Note: the PDK is modified. The flow below ran on ASAP7 with modified .lib files, in which the cells' delays, pin capacitances and power were randomly rescaled. The results are therefore not those of the original ASAP7. The other PDK files (.lef, .gds, wire RC) are unchanged.

## config.mk

```make
export PLATFORM = asap7
export DESIGN_NAME = mem_wb_elastic_reg
export DESIGN_NICKNAME = d
export VERILOG_FILES = /design/src/rtl/mem_wb_elastic_reg.sv
export SDC_FILE = /design/constraint.sdc
export NUM_CORES = 1
export LEC_CHECK = 0
export ABC_AREA = 1
export BUFFER_PORTS_ARGS = -buffer_cell BUFx2_ASAP7_75t_R
export CORE_MARGIN = 1.2
export CORE_UTILIZATION = 42
export CORNER = TC
export CTS_BUF_LIST = BUFx16f_ASAP7_75t_R
export CTS_CLUSTER_SIZE = 8
export DETAILED_ROUTE_END_ITERATION = 16
export PLACE_DENSITY = 0.71
export SETUP_SLACK_MARGIN = 20.0
export SLEW_MARGIN = 30
export SYNTH_ARGS = -nofsm -noshare
export SYNTH_HDL_FRONTEND = slang
export SYNTH_SLANG_ARGS = --single-unit
export TC_NLDM_LIB_FILES = /design/modified/asap7sc7p5t_AO_RVT_TT_nldm_211120.lib /design/modified/asap7sc7p5t_INVBUF_RVT_TT_nldm_220122.lib /design/modified/asap7sc7p5t_OA_RVT_TT_nldm_211120.lib /design/modified/asap7sc7p5t_SIMPLE_RVT_TT_nldm_211120.lib /design/modified/asap7sc7p5t_SEQ_RVT_TT_nldm_220123.lib
```

## constraint.sdc

```tcl
# times in ps, capacitances in fF
create_clock -name clk -period 417 [get_ports clk]
set_input_delay 83.4 -clock clk [delete_from_list [all_inputs] [get_ports clk]]
set_output_delay 83.4 -clock clk [all_outputs]
set_load 10 [all_outputs]
```

## src/rtl/mem_wb_elastic_reg.sv

```systemverilog
// mem_wb_elastic_reg
//   MEM->WB pipeline register with a valid/ready handshake. With SKID_EN=1 it
//   holds up to two entries (head + skid), so in_ready depends only on
//   registered state and WB stalls never reach MEM combinationally. With
//   SKID_EN=0 it is a single register, and in_ready passes out_ready through.
//   A forwarding tap exposes the head's write-back value to the EX stage.
//
// Ports
//   clk, reset          rising-edge clock; asynchronous active-high reset
//   flush               synchronous; empties the block and drops same-cycle input
//   in_valid/in_ready   MEM-side handshake
//   in_mem_read, in_wb_en, in_dest, in_mem_data, in_alu_result   entry fields
//   out_valid/out_ready WB-side handshake
//   out_mem_read, out_wb_en, out_dest, out_mem_data, out_alu_result  head fields
//   out_wb_value        load ? memory data : ALU result
//   fwd_valid, fwd_dest, fwd_value   forwarding tap for the EX stage
//   occupancy           number of buffered entries (0..2)
module mem_wb_elastic_reg #(
  parameter int DATA_W  = 32,
  parameter int REG_AW  = 4,
  parameter bit SKID_EN = 1'b1
) (
  input  logic              clk,
  input  logic              reset,
  input  logic              flush,
  input  logic              in_valid,
  output logic              in_ready,
  input  logic              in_mem_read,
  input  logic              in_wb_en,
  input  logic [REG_AW-1:0] in_dest,
  input  logic [DATA_W-1:0] in_mem_data,
  input  logic [DATA_W-1:0] in_alu_result,
  output logic              out_valid,
  input  logic              out_ready,
  output logic              out_mem_read,
  output logic              out_wb_en,
  output logic [REG_AW-1:0] out_dest,
  output logic [DATA_W-1:0] out_mem_data,
  output logic [DATA_W-1:0] out_alu_result,
  output logic [DATA_W-1:0] out_wb_value,
  output logic              fwd_valid,
  output logic [REG_AW-1:0] fwd_dest,
  output logic [DATA_W-1:0] fwd_value,
  output logic [1:0]        occupancy
);

  // The state value doubles as the occupancy count.
  typedef enum logic [1:0] {
    EMPTY = 2'd0,
    ONE   = 2'd1,
    FULL  = 2'd2
  } state_t;

  localparam int ENT_W = 2 + REG_AW + 2 * DATA_W;

  state_t             state_p0;
  state_t             state_nx;
  logic [ENT_W-1:0]   in_ent;
  logic [ENT_W-1:0]   head_p0;
  logic [ENT_W-1:0]   skid_p0;
  logic               head_wb_en;
  logic               accept;
  logic               load_in;
  logic               load_skid;
  logic               load_from_skid;

  assign in_ent = {in_mem_read, in_wb_en, in_dest, in_mem_data, in_alu_result};

  // With the skid buffer, readiness comes from registered state only.
  assign in_ready = SKID_EN ? (state_p0 != FULL)
                            : ((state_p0 == EMPTY) | out_ready);
  assign accept   = in_valid & in_ready;

  always_comb begin
    state_nx       = state_p0;
    load_in        = 1'b0;
    load_skid      = 1'b0;
    load_from_skid = 1'b0;
    if (flush) begin
      // Flush wins over both accept and consume; any same-cycle input is lost.
      state_nx = EMPTY;
    end else begin
      case (state_p0)
        EMPTY: begin
          if (accept) begin
            load_in  = 1'b1;
            state_nx = ONE;
          end
        end
        ONE: begin
          // Without a skid, accept in ONE implies out_ready (in_ready gating).
          if (accept && (out_ready || !SKID_EN)) begin
            load_in = 1'b1;
          end else if (accept) begin
            load_skid = 1'b1;
            state_nx  = FULL;
          end else if (out_ready) begin
            state_nx = EMPTY;
          end
        end
        FULL: begin
          if (out_ready) begin
            load_from_skid = 1'b1;
            state_nx       = ONE;
          end
        end
        default: state_nx = EMPTY;
      endcase
    end
  end

  // Stage p0: state and entry storage
  always_ff @(posedge clk or posedge reset) begin
    if (reset) begin
      state_p0 <= EMPTY;
    end else begin
      state_p0 <= state_nx;
    end
  end

  always_ff @(posedge clk or posedge reset) begin
    if (reset) begin
      head_p0 <= '0;
      skid_p0 <= '0;
    end else begin
      if (load_in) begin
        head_p0 <= in_ent;
      end else if (load_from_skid) begin
        head_p0 <= skid_p0;
      end
      if (load_skid) begin
        skid_p0 <= in_ent;
      end
    end
  end

  // Outputs are driven straight from the head register; the write-back mux
  // adds no latency.
  assign {out_mem_read, head_wb_en, out_dest, out_mem_data, out_alu_result} = head_p0;

  assign out_valid    = (state_p0 != EMPTY);
  assign out_wb_en    = head_wb_en & out_valid;
  assign out_wb_value = out_mem_read ? out_mem_data : out_alu_result;
  assign fwd_valid    = out_wb_en;
  assign fwd_dest     = out_dest;
  assign fwd_value    = out_wb_value;
  assign occupancy    = state_p0;

endmodule

```

## asap7_excerpts/config.mk

```make
# Some lines of asap7/config.mk
# A value set with ?= is a default, which the design's own settings replace.
export DONT_USE_CELLS          = *x1p*_ASAP7* *xp*_ASAP7*
export DONT_USE_CELLS          += SDF* ICG*
export IO_PLACER_H             ?= M4
export IO_PLACER_V             ?= M5
export MIN_ROUTING_LAYER       ?= M2
export MIN_CLK_ROUTING_LAYER   ?= M4
export MAX_ROUTING_LAYER       ?= M7
```

## asap7_excerpts/tech.lef

```lef
# Some lines of asap7/lef/asap7_tech_1x_201209.lef
LAYER M2
  TYPE ROUTING ;
  DIRECTION HORIZONTAL ;
  WIDTH 0.018 ;
  PITCH 0.045 0.036 ;
END M2
LAYER M3
  TYPE ROUTING ;
  DIRECTION VERTICAL ;
  PITCH 0.036 ;
  WIDTH 0.018 ;
END M3
LAYER M4
  TYPE ROUTING ;
  DIRECTION HORIZONTAL ;
  PITCH 0.048 ;
  WIDTH 0.024 ;
END M4
LAYER M5
  TYPE ROUTING ;
  DIRECTION VERTICAL ;
  PITCH 0.048 ;
  WIDTH 0.024 ;
END M5
LAYER M6
  TYPE ROUTING ;
  DIRECTION HORIZONTAL ;
  PITCH 0.064 ;
  WIDTH 0.032 ;
END M6
LAYER M7
  TYPE ROUTING ;
  DIRECTION VERTICAL ;
  PITCH 0.064 ;
  WIDTH 0.032 ;
  TYPE ROUTING ;
  DIRECTION VERTICAL ;
END M7
# Some lines of asap7/lef/asap7sc7p5t_28_R_1x_220121a.lef
SITE asap7sc7p5t
  CLASS CORE ;
  SIZE 0.054 BY 0.270 ;
END asap7sc7p5t
```

## asap7_excerpts/setRC.tcl

```tcl
# Some lines of asap7/setRC.tcl
# kohm/um and fF/um, for estimates until the routed wires are extracted.
set_layer_rc -layer M2 -resistance 4.62311E-02 -capacitance 1.84542E-01
set_layer_rc -layer M3 -resistance 3.63251E-02 -capacitance 1.53955E-01
set_layer_rc -layer M4 -resistance 2.03083E-02 -capacitance 1.89434E-01
set_layer_rc -layer M5 -resistance 1.93005E-02 -capacitance 1.71593E-01
set_layer_rc -layer M6 -resistance 1.18619E-02 -capacitance 1.76146E-01
set_layer_rc -layer M7 -resistance 1.25311E-02 -capacitance 1.47030E-01
set_wire_rc -signal -resistance 3.23151E-02 -capacitance 1.73323E-01
set_wire_rc -clock -resistance 5.13971E-02 -capacitance 1.44549E-01
```

## asap7_excerpts/modified/cells.lib

```liberty
/* Modified .lib (not the original ASAP7 values) */
/* An excerpt, not the whole library; the values are the modified ones that the flow read. Cells:
   for some kinds of gate, the type with the most instances after synthesis (run 1). Some cells of
   the worst setup path after synthesis (run 1) are included. Some of that path's arcs have their
   delay table, with only the index points near the path's slews and loads. Of an arc's conditions,
   only those that set its delay on the path are kept. Further tables are examples, with their first
   few index points only. Units and nominal conditions, the same in each file, are given once. Other
   cells, attributes and tables are omitted. */
/* /design/modified/asap7sc7p5t_AO_RVT_TT_nldm_211120.lib (modified) */
library (asap7sc7p5t_AO_RVT_TT_nldm_211120) {
  delay_model : table_lookup;
  capacitive_load_unit (1,ff);
  leakage_power_unit : "1pW";
  time_unit : "1ps";
  voltage_unit : "1V";
  nom_voltage : 0.7;
  lu_table_template (delay_template_7x7_x1) {
    variable_1 : input_net_transition;
    variable_2 : total_output_net_capacitance;
  }
  cell (AO21x1_ASAP7_75t_R) {
    area : 0.08748;
    leakage_power () {
      value : 139.533;
    }
    pin (Y) {
      direction : output;
      function : "(A1 * A2) + (B)";
      timing () {
        related_pin : "B";
        timing_sense : positive_unate;
        timing_type : combinational;
        when : "(!A1 * A2)";
        cell_rise (delay_template_7x7_x1) {
          index_1 ("5, 10");
          index_2 ("5.76, 11.52");
          values ( \
            "28.9961, 48.3206", \
            "30.5209, 49.8556" \
          );
        }
      }
    }
    pin (A1) {
      direction : input;
      capacitance : 0.561585;
    }
    pin (A2) {
      direction : input;
      capacitance : 0.57572;
    }
    pin (B) {
      direction : input;
      capacitance : 0.576444;
    }
  }
}
/* /design/modified/asap7sc7p5t_INVBUF_RVT_TT_nldm_220122.lib (modified) */
library (asap7sc7p5t_INVBUF_RVT_TT_nldm_211120) {
  lu_table_template (delay_template_7x7_x1) {
    variable_1 : input_net_transition;
    variable_2 : total_output_net_capacitance;
  }
  power_lut_template (power_template_7x7_x1) {
    variable_1 : input_transition_time;
    variable_2 : total_output_net_capacitance;
  }
  cell (BUFx2_ASAP7_75t_R) {
    area : 0.0729;
    leakage_power () {
      value : 170.532;
    }
    pin (Y) {
      direction : output;
      function : "A";
      timing () {
        related_pin : "A";
        timing_sense : positive_unate;
        timing_type : combinational;
        cell_rise (delay_template_7x7_x1) {
          index_1 ("80, 160, 320");
          index_2 ("5.76, 11.52");
          values ( \
            "35.2459, 44.4226", \
            "43.2107, 52.4092", \
            "53.7188, 62.9666" \
          );
        }
      }
      internal_power () {
        related_pin : "A";
        rise_power (power_template_7x7_x1) {
          index_1 ("5, 10, 20");
          index_2 ("1.44, 2.88, 5.76");
          values ( \
            "0.130345, 0.136578, 0.142207", \
            "0.127611, 0.133327, 0.139701", \
            "0.121921, 0.12557, 0.129662" \
          );
        }
      }
    }
    pin (A) {
      direction : input;
      capacitance : 0.518251;
    }
  }
  cell (INVx1_ASAP7_75t_R) {
    area : 0.04374;
    leakage_power () {
      value : 70.5991;
    }
    pin (Y) {
      direction : output;
      function : "!A";
      timing () {
        related_pin : "A";
        timing_sense : negative_unate;
        timing_type : combinational;
        cell_rise (delay_template_7x7_x1) {
          index_1 ("5, 10, 20");
          index_2 ("0.72, 1.44");
          values ( \
            "6.00922, 8.56189", \
            "7.56844, 10.1058", \
            "10.0861, 13.2837" \
          );
        }
      }
    }
    pin (A) {
      direction : input;
      capacitance : 0.644725;
    }
  }
}
/* /design/modified/asap7sc7p5t_OA_RVT_TT_nldm_211120.lib (modified) */
library (asap7sc7p5t_OA_RVT_TT_nldm_211120) {
  lu_table_template (delay_template_7x7_x1) {
    variable_1 : input_net_transition;
    variable_2 : total_output_net_capacitance;
  }
  power_lut_template (power_template_7x7_x1) {
    variable_1 : input_transition_time;
    variable_2 : total_output_net_capacitance;
  }
  cell (OAI21x1_ASAP7_75t_R) {
    area : 0.11664;
    leakage_power () {
      value : 224.136;
    }
    pin (Y) {
      direction : output;
      function : "(!A1 * !A2) + (!B)";
      timing () {
        related_pin : "A1";
        timing_sense : negative_unate;
        timing_type : combinational;
        cell_rise (delay_template_7x7_x1) {
          index_1 ("5, 10, 20");
          index_2 ("0.72, 1.44, 2.88");
          values ( \
            "6.81886, 8.69972, 12.4326", \
            "7.82008, 9.71982, 13.4762", \
            "9.89683, 11.8952, 15.6646" \
          );
        }
      }
      internal_power () {
        related_pin : "B";
        when : "(!A1 * A2)";
        rise_power (power_template_7x7_x1) {
          index_1 ("5, 10");
          index_2 ("0.72, 1.44, 2.88");
          values ( \
            "0.190409, 0.192454, 0.19574", \
            "0.184863, 0.188567, 0.189913" \
          );
        }
      }
    }
    pin (A1) {
      direction : input;
      capacitance : 0.867672;
    }
    pin (A2) {
      direction : input;
      capacitance : 0.742948;
    }
    pin (B) {
      direction : input;
      capacitance : 0.975538;
    }
  }
}
/* /design/modified/asap7sc7p5t_SIMPLE_RVT_TT_nldm_211120.lib (modified) */
library (asap7sc7p5t_SIMPLE_RVT_TT_nldm_211120) {
  lu_table_template (delay_template_7x7_x1) {
    variable_1 : input_net_transition;
    variable_2 : total_output_net_capacitance;
  }
  cell (AND2x2_ASAP7_75t_R) {
    area : 0.08748;
    leakage_power () {
      value : 160.271;
    }
    pin (Y) {
      direction : output;
      function : "(A * B)";
      timing () {
        related_pin : "A";
        timing_sense : positive_unate;
        timing_type : combinational;
        cell_rise (delay_template_7x7_x1) {
          index_1 ("5, 10");
          index_2 ("1.44, 2.88, 5.76");
          values ( \
            "13.9313, 16.5003, 20.9635", \
            "14.7997, 17.3609, 21.8414" \
          );
        }
      }
    }
    pin (A) {
      direction : input;
      capacitance : 0.570325;
    }
    pin (B) {
      direction : input;
      capacitance : 0.62106;
    }
  }
  cell (NAND3x1_ASAP7_75t_R) {
    area : 0.16038;
    leakage_power () {
      value : 136.874;
    }
    pin (Y) {
      direction : output;
      function : "(!A) + (!B) + (!C)";
      timing () {
        related_pin : "A";
        timing_sense : negative_unate;
        timing_type : combinational;
        cell_rise (delay_template_7x7_x1) {
          index_1 ("5, 10");
          index_2 ("0.72, 1.44, 2.88");
          values ( \
            "8.16451, 10.8461, 15.8468", \
            "9.54097, 12.2379, 17.2522" \
          );
        }
      }
    }
    pin (A) {
      direction : input;
      capacitance : 1.39707;
    }
    pin (B) {
      direction : input;
      capacitance : 1.36116;
    }
    pin (C) {
      direction : input;
      capacitance : 1.30464;
    }
  }
  cell (NOR2x1_ASAP7_75t_R) {
    area : 0.08748;
    leakage_power () {
      value : 95.1928;
    }
    pin (Y) {
      direction : output;
      function : "(!A * !B)";
      timing () {
        related_pin : "B";
        timing_sense : negative_unate;
        timing_type : combinational;
        cell_rise (delay_template_7x7_x1) {
          index_1 ("10, 20, 40");
          index_2 ("0.72, 1.44");
          values ( \
            "5.9252, 7.76493", \
            "7.48952, 9.65337", \
            "9.56212, 12.4525" \
          );
        }
      }
    }
    pin (A) {
      direction : input;
      capacitance : 0.991346;
    }
    pin (B) {
      direction : input;
      capacitance : 1.00701;
    }
  }
  cell (OR2x2_ASAP7_75t_R) {
    area : 0.08748;
    leakage_power () {
      value : 243.301;
    }
    pin (Y) {
      direction : output;
      function : "(A) + (B)";
      timing () {
        related_pin : "A";
        timing_sense : positive_unate;
        timing_type : combinational;
        cell_rise (delay_template_7x7_x1) {
          index_1 ("5, 10");
          index_2 ("1.44, 2.88, 5.76");
          values ( \
            "11.5879, 13.7008, 17.4807", \
            "12.6928, 14.8157, 18.5973" \
          );
        }
      }
    }
    pin (A) {
      direction : input;
      capacitance : 0.410441;
    }
    pin (B) {
      direction : input;
      capacitance : 0.421819;
    }
  }
  cell (TIEHIx1_ASAP7_75t_R) {
    area : 0.04374;
    leakage_power () {
      value : 1.06097;
    }
    pin (H) {
      direction : output;
      function : "1";
    }
  }
}
/* /design/modified/asap7sc7p5t_SEQ_RVT_TT_nldm_220123.lib (modified) */
library (asap7sc7p5t_SEQ_RVT_TT_nldm_220123) {
  lu_table_template (delay_template_7x7) {
    variable_1 : input_net_transition;
    variable_2 : total_output_net_capacitance;
  }
  power_lut_template (passive_power_template_7x1) {
    variable_1 : input_transition_time;
  }
  cell (DFFASRHQNx1_ASAP7_75t_R) {
    area : 0.37908;
    leakage_power () {
      value : 230.844;
    }
    pin (QN) {
      direction : output;
      function : "IQN";
      timing () {
        related_pin : "CLK";
        timing_sense : non_unate;
        timing_type : rising_edge;
        cell_fall (delay_template_7x7) {
          index_1 ("5, 10, 20");
          index_2 ("1.44, 2.88");
          values ( \
            "57.5517, 66.5439", \
            "59.2593, 68.2559", \
            "62.5847, 71.5831" \
          );
        }
      }
    }
    pin (CLK) {
      direction : input;
      capacitance : 0.370319;
      internal_power () {
        when : "(!D * !RESETN * !SETN * !QN)";
        rise_power (passive_power_template_7x1) {
          index_1 ("5, 10, 20");
          values ( \
            "0.232302, 0.229774, 0.225528" \
          );
        }
      }
    }
    pin (D) {
      direction : input;
      capacitance : 0.449343;
    }
    pin (RESETN) {
      direction : input;
      capacitance : 0.591832;
    }
    pin (SETN) {
      direction : input;
      capacitance : 0.86356;
    }
    ff (IQN,IQNN) {
      clear : "!SETN";
      clocked_on : "CLK";
      next_state : "!D";
      preset : "!RESETN";
    }
  }
}
```

Results with the modified .lib:
Yosys cells after proc, flatten, opt, wreduce, memory -nomap -nowiden
Index checks and enable logic that the tools add are counted.

word-level totals
  register bits = 142
  output and inout port bits = 143
  bits of input ports = 75

operators by class
  equality and inequality tests = 7
  bitwise gates (word level) = 2
  multiplexer cells = 20
  reductions and logical operators = 5

operators with widths
  kind                                           number
  2-to-1 mux 70 bit                              2
  2-to-1 mux 32 bit                              1
  2-to-1 mux 2 bit                               6
  2-to-1 mux 1 bit                               9
  != test 3 bit, second input constant           3
  one-hot mux 2 bit (3 select lines)             1
  != test 4 bit, second input constant           1
  AND reduction 4 bit                            1
  nonzero test 2 bit                             2
  bitwise AND 1 bit                              2
  == test 2 x 1 -> 1 bit, second input constant  1
  == test 2 bit, second input constant           1
  logical NOT 2 bit                              1
  != test 2 bit, second input constant           1
  one-hot mux 1 bit (2 select lines)             1
  logical AND 1 bit                              1

Longest topological paths before layout
Gate-level depths: netlist (run 1).

  depth after elaboration = 7
  mapped depth = 10
  depth with buffers taken out = 6

Least setup slack after synthesis (run 1)
Ideal clock, no wire load.

  kind = reg-to-output
  start = register head_p0[69]
  end = output out_wb_value[22]
  cell stages (with the launch flop) = 6
  path slack = 117.9 ps
  arrival = 215.7 ps
  buffers on the path = 3
  path through = DFFASRHQNx1 -> BUFx2 -> BUFx2 -> NOR2x1 -> AO21x1 -> BUFx2

between the ends
  longest elaborated chain between the ends = 1

RTL lines
  what                    line  text
  start, declared         59    logic [ENT_W-1:0] head_p0;
  start signal, assigned  127   head_p0 <= in_ent;
  start signal, assigned  129   head_p0 <= skid_p0;
  2-to-1 mux 32 bit       143   assign out_wb_value = out_mem_read ? out_mem_data : out_alu_result;
  end, declared           40    output logic [DATA_W-1:0] out_wb_value,

No other way between the ends.

Final worst setup path (run 1)
  start = register state_p0[0], in the netlist occupancy[0]
  end = register head_p0[28]

between the ends
  longest elaborated chain between the ends = 7
  elaborated cells on any way between the ends = 14
  those cells by class = eq/ne: 3; mux: 7; bitwise: 1; reduce/logical: 3

RTL lines
  what                                                            line  text
  start, declared                                                 56    state_t state_p0;
  start signal, assigned                                          117   state_p0 <= state_nx;
  != test 2 bit                                                   70    assign in_ready = SKID_EN ? (state_p0 != FULL)
  bitwise AND 1 bit                                               72    assign accept = in_valid & in_ready;
  logical AND 1 bit                                               92    if (accept && (out_ready || !SKID_EN)) begin
  2-to-1 mux 1 bit                                                92
  one-hot mux 1 bit (2 select lines)                              83    case (state_p0)
  2-to-1 mux 1 bit                                                79    if (flush) begin
  2-to-1 mux 70 bit / nonzero test 2 bit (equally long branches)  -

Parallel ways exist; a longest one is shown, timed or not.
A chain may end at the register's enable or synchronous reset.

The excerpt's cells in the synthesized netlist (run 1)
cells by type
  cell                           number  area of all instances (um2)
  INVx1                          209     9.142
  BUFx2                          191     13.924
  OAI21x1                        143     16.680
  DFFASRHQNx1                    142     53.829
  NOR2x1                         116     10.148
  AO21x1                         99      8.661
  OR2x2                          68      5.949
  NAND3x1                        67      10.745
  AND2x2                         1       0.087
  TIEHIx1                        1       0.044
  types not in the excerpt (11)  57      6.094
  all cells                      1094    135.302

Slew, load and delay along the worst setup path after synthesis (run 1)
Ideal clock, no wire load.

launch
  kind = reg-to-output
  launch clock arrival = 0.0 ps

arc by arc
  cell         timing arc  edges       input transition (ps)  fanout  load capacitance (fF)  arc delay (ps)
  DFFASRHQNx1  CLK->QN     rise->fall  0.0                    3       1.55                   56.6
  BUFx2        A->Y        fall->fall  28.3                   10      8.02                   30.5
  BUFx2        A->Y        fall->fall  24.7                   10      10.05                  32.3
  NOR2x1       B->Y        fall->rise  29.8                   1       0.57                   8.0
  AO21x1       B->Y        rise->rise  9.4                    2       10.52                  46.3
  BUFx2        A->Y        rise->rise  80.5                   1       10.00                  42.1

end of the path
  arrival = 215.7 ps
  data required time = 333.6 ps
  path slack = 117.9 ps

Results with the modified .lib:
==> impl_metrics.py, run 1 <==
metrics = {
    "routing": {
        "dr.first_iter.drc_count": 181,
        "drc": 0,
        "m3WireLength_microns": 1270,
        "wl_per_cell_microns": 1.94,
        "wl_m4_microns": 230,
        "first_pass_iters": 4,
        "drtAntennaViolNets": 0,
        "route.detailed.vias_per_inst": 6.27,
        "dr_total_vias": 8758,
        "drt_wl_total_microns": 2710,
        "wirelength_m2_microns": 1060,
    },
    "critical_path": {
        "worstRegToRegCells": 6,
        "critical_path_depth": 6,
        "worst-r2r-setup-slack_ps": 104,
        "crit-reg2reg-capture": "head_p0[28]$_DFFE_PP0P_",
        "timing.critical_path.max_delay_family": "buffers and inverters",
        "criticalPathCategory": "register to register",
        "cpPeakStageDelay_ps": 82,
        "critical_path_peak_fanout": 70,
        "worst_path_required_ps": 454,
        "r2r-start": "occupancy[0]$_DFFE_PP0P_",
        "cp_data_arrival_time_ps": 350,
        "cp_slowest_cell": "DFFASRHQNx1_ASAP7_75t_R",
        "crit_chain": "NOR2x1, BUFx3, OAI21x1, BUFx3, NOR2x1, OR2x2",
        "cp-endpoint": "head_p0[28]$_DFFE_PP0P_",
        "crit_path_start_kind": "register",
        "worst_setup_path_end_kind": "register",
        "critPathBufInv": 2,
        "critPathLaunch": "occupancy[0]$_DFFE_PP0P_",
    },
    "die": {
        "rows": 65,
        "chipHeight_microns": 20.3,
        "core_area_sq_um": 314,
        "initial_utilization_pct": 43.1,
        "io_pins": 218,
        "chipWidth_microns": 20.3,
        "die-area_sq_um": 414,
    },
    "synth": {
        "synth_cell_type_count": 21,
        "part_of_the_yosys_area_used_for_sequential_elements_pct": 39.8,
        "synth_seq_cells": 142,
        "synth_cells": 1094,
        "yosysTopAreaCell": "DFFASRHQNx1_ASAP7_75t_R",
        "post_synth_instance_area_sq_um": 135,
        "synth.top_cells.by_area": "DFFASRHQNx1_ASAP7_75t_R (40%), OAI21x1_ASAP7_75t_R (12%), BUFx2_ASAP7_75t_R (10%)",
        "synth_top_area_share_pct": 39.8,
        "postSynthAreaPerCell_sq_um": 0.124,
        "synthesis.yosys.warnings": 1,
    },
    "hold_path": {
        "hp-class": "input pin to register",
    },
    "timing": {
        "tns_ps": 0,
        "rsz_0062_raised_after_global_routing": "no",
        "worst-slew-pin-transition_ps": 179,
        "final.period_utilization_pct": 75.1,
        "final.setup_skew_ps": 9.90,
        "layout_min_cycle_time_ps": 313,
        "clock.fmax_mhz": 3190,
        "maxSlewViolCount": 0,
        "max_slew_margin_pct": 44.0,
        "setup_violations": 0,
        "timing_hold_violations_final": 0,
    },
    "clocking": {
        "number_of_post_cts_setup_repair_buffers": 0,
        "tritoncts": "built",
        "cts.reportedPaths.clkPinSlew_ps": 11,
        "clk-insertion-delay-late_ps": 51,
        "cts-buffers-inserted": 17,
        "number_of_buffers_inserted_by_hold_repair_at_cts": 0,
        "worst_case_clock_buffer_depth": 2,
        "cts_sinks": 142,
        "postCtsResizedCells": 0,
        "h-tree-depth": 4,
        "root_buffer": "BUFx16f_ASAP7_75t_R",
    },
    "grt": {
        "grt_first_pass_wirelength_microns": 4280,
        "overflow": 0,
        "grt_pass1_vias": 8356,
        "grt_usage_pct": 8.06,
        "grt_max_degree": 71,
    },
    "finish": {
        "area_growth_pct": 12.3,
        "layout_common_cells": "BUFx2_ASAP7_75t_R (217), INVx1_ASAP7_75t_R (209), OAI21x1_ASAP7_75t_R (143)",
        "finish.net_count": 1330,
        "antennaDiodeCount": 0,
        "finalInstanceArea_sq_um": 152,
        "mostFrequentLayoutCell": "BUFx2_ASAP7_75t_R",
        "final_layout_size_suffix_gt1_share_pct": 26.5,
    },
    "flow_run": {
        "reported_max_cap_violation_count": 0,
    },
    "placed_design": {
        "dp_hpwl_microns": 1920,
        "io_buffer_count": 217,
        "dpl_cell_area_sq_um": 145,
        "final_weighted_congestion_of_routability_driven_global_placement": 0.541,
    },
    "power": {
        "power.density_cell_area_mw_per_mm2": 13700,
        "peakVddDrop_mv": 4.31,
        "total_leakage_power_nw": 120,
    },
    "outcome": {
        "outcome": "finished clean",
    },
}
## power breakdown
part	internal [mW]	switching (mW)
Combinational	0.238	0.782
Sequential	0.512	0.112
Clock	0.263	0.172
Total	1.01	1.07
## cell usage after synthesis (all sizes together)
cell type and n:
AND2 1, AO21 99, AOI21 4, BUF 230
DFFASRHQN 142, INV 212, NAND2 5, NAND3 67
NOR2 117, NOR3 4, OAI21 143, OR2 68
OR3 1, TIEHI 1
## through the flow
step / setup WS, ps / std cells / hold WS [ps] / total power [mW] / util [%]
finish: 104 / 1397 / 46.3 / 2.08 / 48.4
global route: 87.5 / 1397 / 44.7 / 2.15 / 48.4
CTS: 99.7 / 1397 / 42.2 / 2.09 / 48.4
detailed placement: 100 / 1366 / 52.4 / 1.65 / 46.1
global placement: 105 / 1366 / 52.0 / 1.64 / 46.1
floorplan: 71.6 / 1235 / 50.6 / 1.60 / -
## area by class of cell
class | instances | area, sq um
Clock buffer | 21 | 6.74
Clock inverter | 10 | 0.656
Fill cell | 1654 | 162
Inverter | 212 | 9.37
Multi-Input combinational cell | 509 | 54.1
Sequential cell | 142 | 53.8
Tap cell | 130 | 3.79
Tie cell | 142 | 6.21
Timing Repair Buffer | 231 | 17.2
## per-layer routing
| layer | GRT usage, % | vias to the layer above | part of all wire, % |
|---|---|---|---|
| M6 | 0 | 0 | 0 |
| M7 | 0 | - | 0 |
| M5 | 2.86 | 2 | 5.4 |
| M1 | - | 3347 | - |
| M4 | 2.79 | 152 | 8.5 |
| M3 | 15.8 | 509 | 47 |
| M2 | 18.1 | 4748 | 39 |
## worst min-delay path by stage
stage | end | slack (ps) | depth (start not counted) | startpoint
floorplan | skid_p0[44]$_DFFE_PP0P_ | 51 | 1 | skid_p0[44]$_DFFE_PP0P_
global placement | skid_p0[45]$_DFFE_PP0P_ | 52 | 1 | skid_p0[45]$_DFFE_PP0P_
detailed placement | skid_p0[51]$_DFFE_PP0P_ | 52 | 1 | skid_p0[51]$_DFFE_PP0P_
CTS | skid_p0[6]$_DFFE_PP0P_ | 42 | 3 | in_alu_result[6]
global route | skid_p0[7]$_DFFE_PP0P_ | 45 | 3 | in_alu_result[7]
finish | skid_p0[1]$_DFFE_PP0P_ | 46 | 3 | in_alu_result[1]
## tightest hold or removal path, cell delays in order
cell                 delay [ps]
BUFx2_ASAP7_75t_R            12
INVx1_ASAP7_75t_R             9
OAI21x1_ASAP7_75t_R           6
## flip-flops by register name, indices dropped and copies added, names as in the netlist
register	cells
skid_p0	70
head_p0	70
occupancy	2
## cell families after synthesis
logic type,Yosys count,share of synthesized area [%]
other cells,1,0.0323
simple gates,263,20.9
compound gates,246,19.1
flops,142,39.8
buf+inv,442,20.2
(Power assumes the default switching activity.)
==> run 2: changes to the inputs <==
--- a/config.mk
+++ b/config.mk
@@ -13,7 +13,7 @@
 export CTS_BUF_LIST = BUFx16f_ASAP7_75t_R
 export CTS_CLUSTER_SIZE = 8
 export DETAILED_ROUTE_END_ITERATION = 16
-export PLACE_DENSITY = 0.71
+export PLACE_DENSITY = 0.73
 export SETUP_SLACK_MARGIN = 20.0
 export SLEW_MARGIN = 30
 export SYNTH_ARGS = -nofsm -noshare
==> constraint.sdc (replaced) <==
# times in ps, capacitances in fF
create_clock -name clk -period 260 [get_ports clk]
set_input_delay 52 -clock clk [delete_from_list [all_inputs] [get_ports clk]]
set_output_delay 52 -clock clk [all_outputs]
set_load 10 [all_outputs]
Results with the modified .lib:
==> impl_metrics.py, run 2 (synthesis results as in run 1) <==
metrics = {
    "routing": {
        "wl_per_cell_microns": 2.20,
        "wl_m4_microns": 416,
        "dr.first_iter.drc_count": 151,
        "first_pass_iters": 4,
        "m3WireLength_microns": 1470,
        "drtAntennaViolNets": 0,
        "drt_wl_total_microns": 3110,
        "wirelength_m2_microns": 1080,
        "dr_total_vias": 9122,
        "drc": 0,
        "route.detailed.vias_per_inst": 6.45,
    },
    "clocking": {
        "cts_sinks": 142,
        "h-tree-depth": 4,
        "number_of_buffers_inserted_by_hold_repair_at_cts": 0,
        "tritoncts": "built",
        "root_buffer": "BUFx16f_ASAP7_75t_R",
        "clk-insertion-delay-late_ps": 47,
        "worst_case_clock_buffer_depth": 2,
        "cts-buffers-inserted": 17,
        "cts.reportedPaths.clkPinSlew_ps": 9,
    },
    "grt": {
        "gr-usage-m2_pct": 20.0,
        "global_route.usage.m4_pct": 3.59,
        "grt_first_pass_wirelength_microns": 4690,
        "grt_usage_pct": 9.00,
        "grt.m3_usage_pct": 17.6,
        "grt_pass1_vias": 8563,
        "overflow": 0,
        "grt.busiest_layer": "M2",
        "grt_max_degree": 71,
    },
    "timing": {
        "final.period_utilization_pct": 97.8,
        "worst_slack_ps": 5.71,
        "final.setup_skew_ps": 5.43,
        "clock.fmax_mhz": 3930,
        "rsz_0062_raised_after_global_routing": "yes",
        "smallest_hold_slack_ps": 15.0,
        "maxSlewViolCount": 0,
        "setup_violations": 0,
        "timing_hold_violations_final": 0,
        "worst-slew-pin-transition_ps": 187,
        "layout_min_cycle_time_ps": 254,
        "max_slew_margin_pct": 41.5,
    },
    "outcome": {
        "outcome": "finished clean",
    },
    "critical_path": {
        "cp_data_arrival_time_ps": 202,
        "worst_setup_path_end_kind": "primary output",
        "criticalPathCategory": "register to primary output",
        "cpPeakStageDelay_ps": 57,
        "crit_path_start_kind": "register",
        "cp_slowest_cell": "DFFASRHQNx1_ASAP7_75t_R",
        "worst_path_required_ps": 208,
        "critical_path_peak_fanout": 33,
        "worstRegToRegCells": 8,
        "crit_chain": "BUFx6f, BUFx16f, AO21x2, BUFx4f",
    },
    "finish": {
        "seq_area_sq_um": 53.8,
        "antennaDiodeCount": 0,
        "multi_input_comb_area_sq_um": 56.0,
        "finalInstanceArea_sq_um": 161,
        "finish.net_count": 1348,
        "final_core_utilization_pct": 51.5,
        "area_growth_pct": 19.4,
        "fillCellCount": 1589,
        "final_layout_size_suffix_gt1_share_pct": 30.8,
        "mostFrequentLayoutCell": "INVx1_ASAP7_75t_R",
        "layout_common_cells": "INVx1_ASAP7_75t_R (210), BUFx2_ASAP7_75t_R (148), OAI21x1_ASAP7_75t_R (143)",
    },
    "die": {
        "die-area_sq_um": 414,
        "initial_utilization_pct": 43.1,
        "core_area_sq_um": 314,
        "rows": 65,
        "chipHeight_microns": 20.3,
        "io_pins": 218,
        "chipWidth_microns": 20.3,
    },
    "power": {
        "total_leakage_power_nw": 143,
        "power.share.sequential_pct": 28.8,
        "power.density_cell_area_mw_per_mm2": 21700,
        "internal_power_mw": 1.72,
        "p_clk_share_pct": 17.8,
        "comb_power_share_pct": 53.5,
        "peakVddDrop_mv": 7.55,
        "total_net_switching_power_mw": 1.78,
        "netSwitchingFraction_pct": 50.8,
    },
    "placed_design": {
        "dp_worst_setup_slack_ps": 27.4,
        "final_weighted_congestion_of_routability_driven_global_placement": 0.541,
        "dp_hpwl_microns": 2140,
        "io_buffer_count": 217,
        "dpl_cell_area_sq_um": 146,
    },
    "flow_run": {
        "reported_max_cap_violation_count": 0,
    },
    "hold_path": {
        "hp-class": "input pin to asynchronous set/reset pin",
    },
}
run 2: critical path: cells and delay by family, from the launching register on:
| kind | cells | cell delay [ps] |
|---|---|---|
| AO/OA/AOI/OAI | 1 | 29 |
| buffers and inverters | 3 | 63 |
| flip-flops | 1 | 57 |
run 2: repair_timing:
action | CTS | global route
gates cloned | 4 | 1
pin swaps | 8 | 5
gates resized for setup | 164 | 70
setup endpoints to repair | 69 | 198
setup buffers | 3 | 4
run 2: power groups by stage:
stage | sequential [mW] | clock, mW | combinational [mW]
6_report | 1.01 | 0.622 | 1.87
4_1_cts | 1.01 | 0.627 | 1.82
2_1_floorplan | 0.979 | 0 | 1.59
3_5_place_dp | 1.01 | 0 | 1.67
5_1_grt | 1.02 | 0.646 | 1.94
3_3_place_gp | 1.01 | 0 | 1.66
run 2: cell type report:
type,count,area share (%)
sequential,142,33.3
multi-input combinational,509,34.7
clock buffer,18,3.58
tap,130,2.35
inverter,212,5.85
timing repair buffer,249,15.9
clock inverter,13,0.451
tie,142,3.85
run 2: final timing paths:
path	from	to	slack, ps
max	head_p0[69]$_DFFE_PP0P_	out_wb_value[5]	6
min	reset	head_p0[67]$_DFFE_PP0P_	15
max reg2reg	occupancy[0]$_DFFE_PP0P_	head_p0[23]$_DFFE_PP0P_	29
min reg2reg	skid_p0[45]$_DFFE_PP0P_	skid_p0[45]$_DFFE_PP0P_	52
max in group asynchronous	reset	skid_p0[35]$_DFFE_PP0P_	150
min in group clk	in_mem_data[13]	head_p0[45]$_DFFE_PP0P_	19
run 2: stage by stage:
stage	power [mW]	setup TNS [ps]	instances
final	3.50	0	1415
after CTS	3.45	0	1410
after global placement	2.67	0	1372
after detailed placement	2.68	0	1372
after floorplan	2.57	0	1235
after global routing	3.61	-0.393	1415
run 2: metal layers:
| metal | vias up | share of wire (%) |
|---|---|---|
| M2 | 4991 | 35 |
| M3 | 646 | 47 |
| M5 | 0 | 4.4 |
| M4 | 110 | 13 |
| M1 | 3375 | - |
| M7 | - | 0 |
| M6 | 0 | 0 |
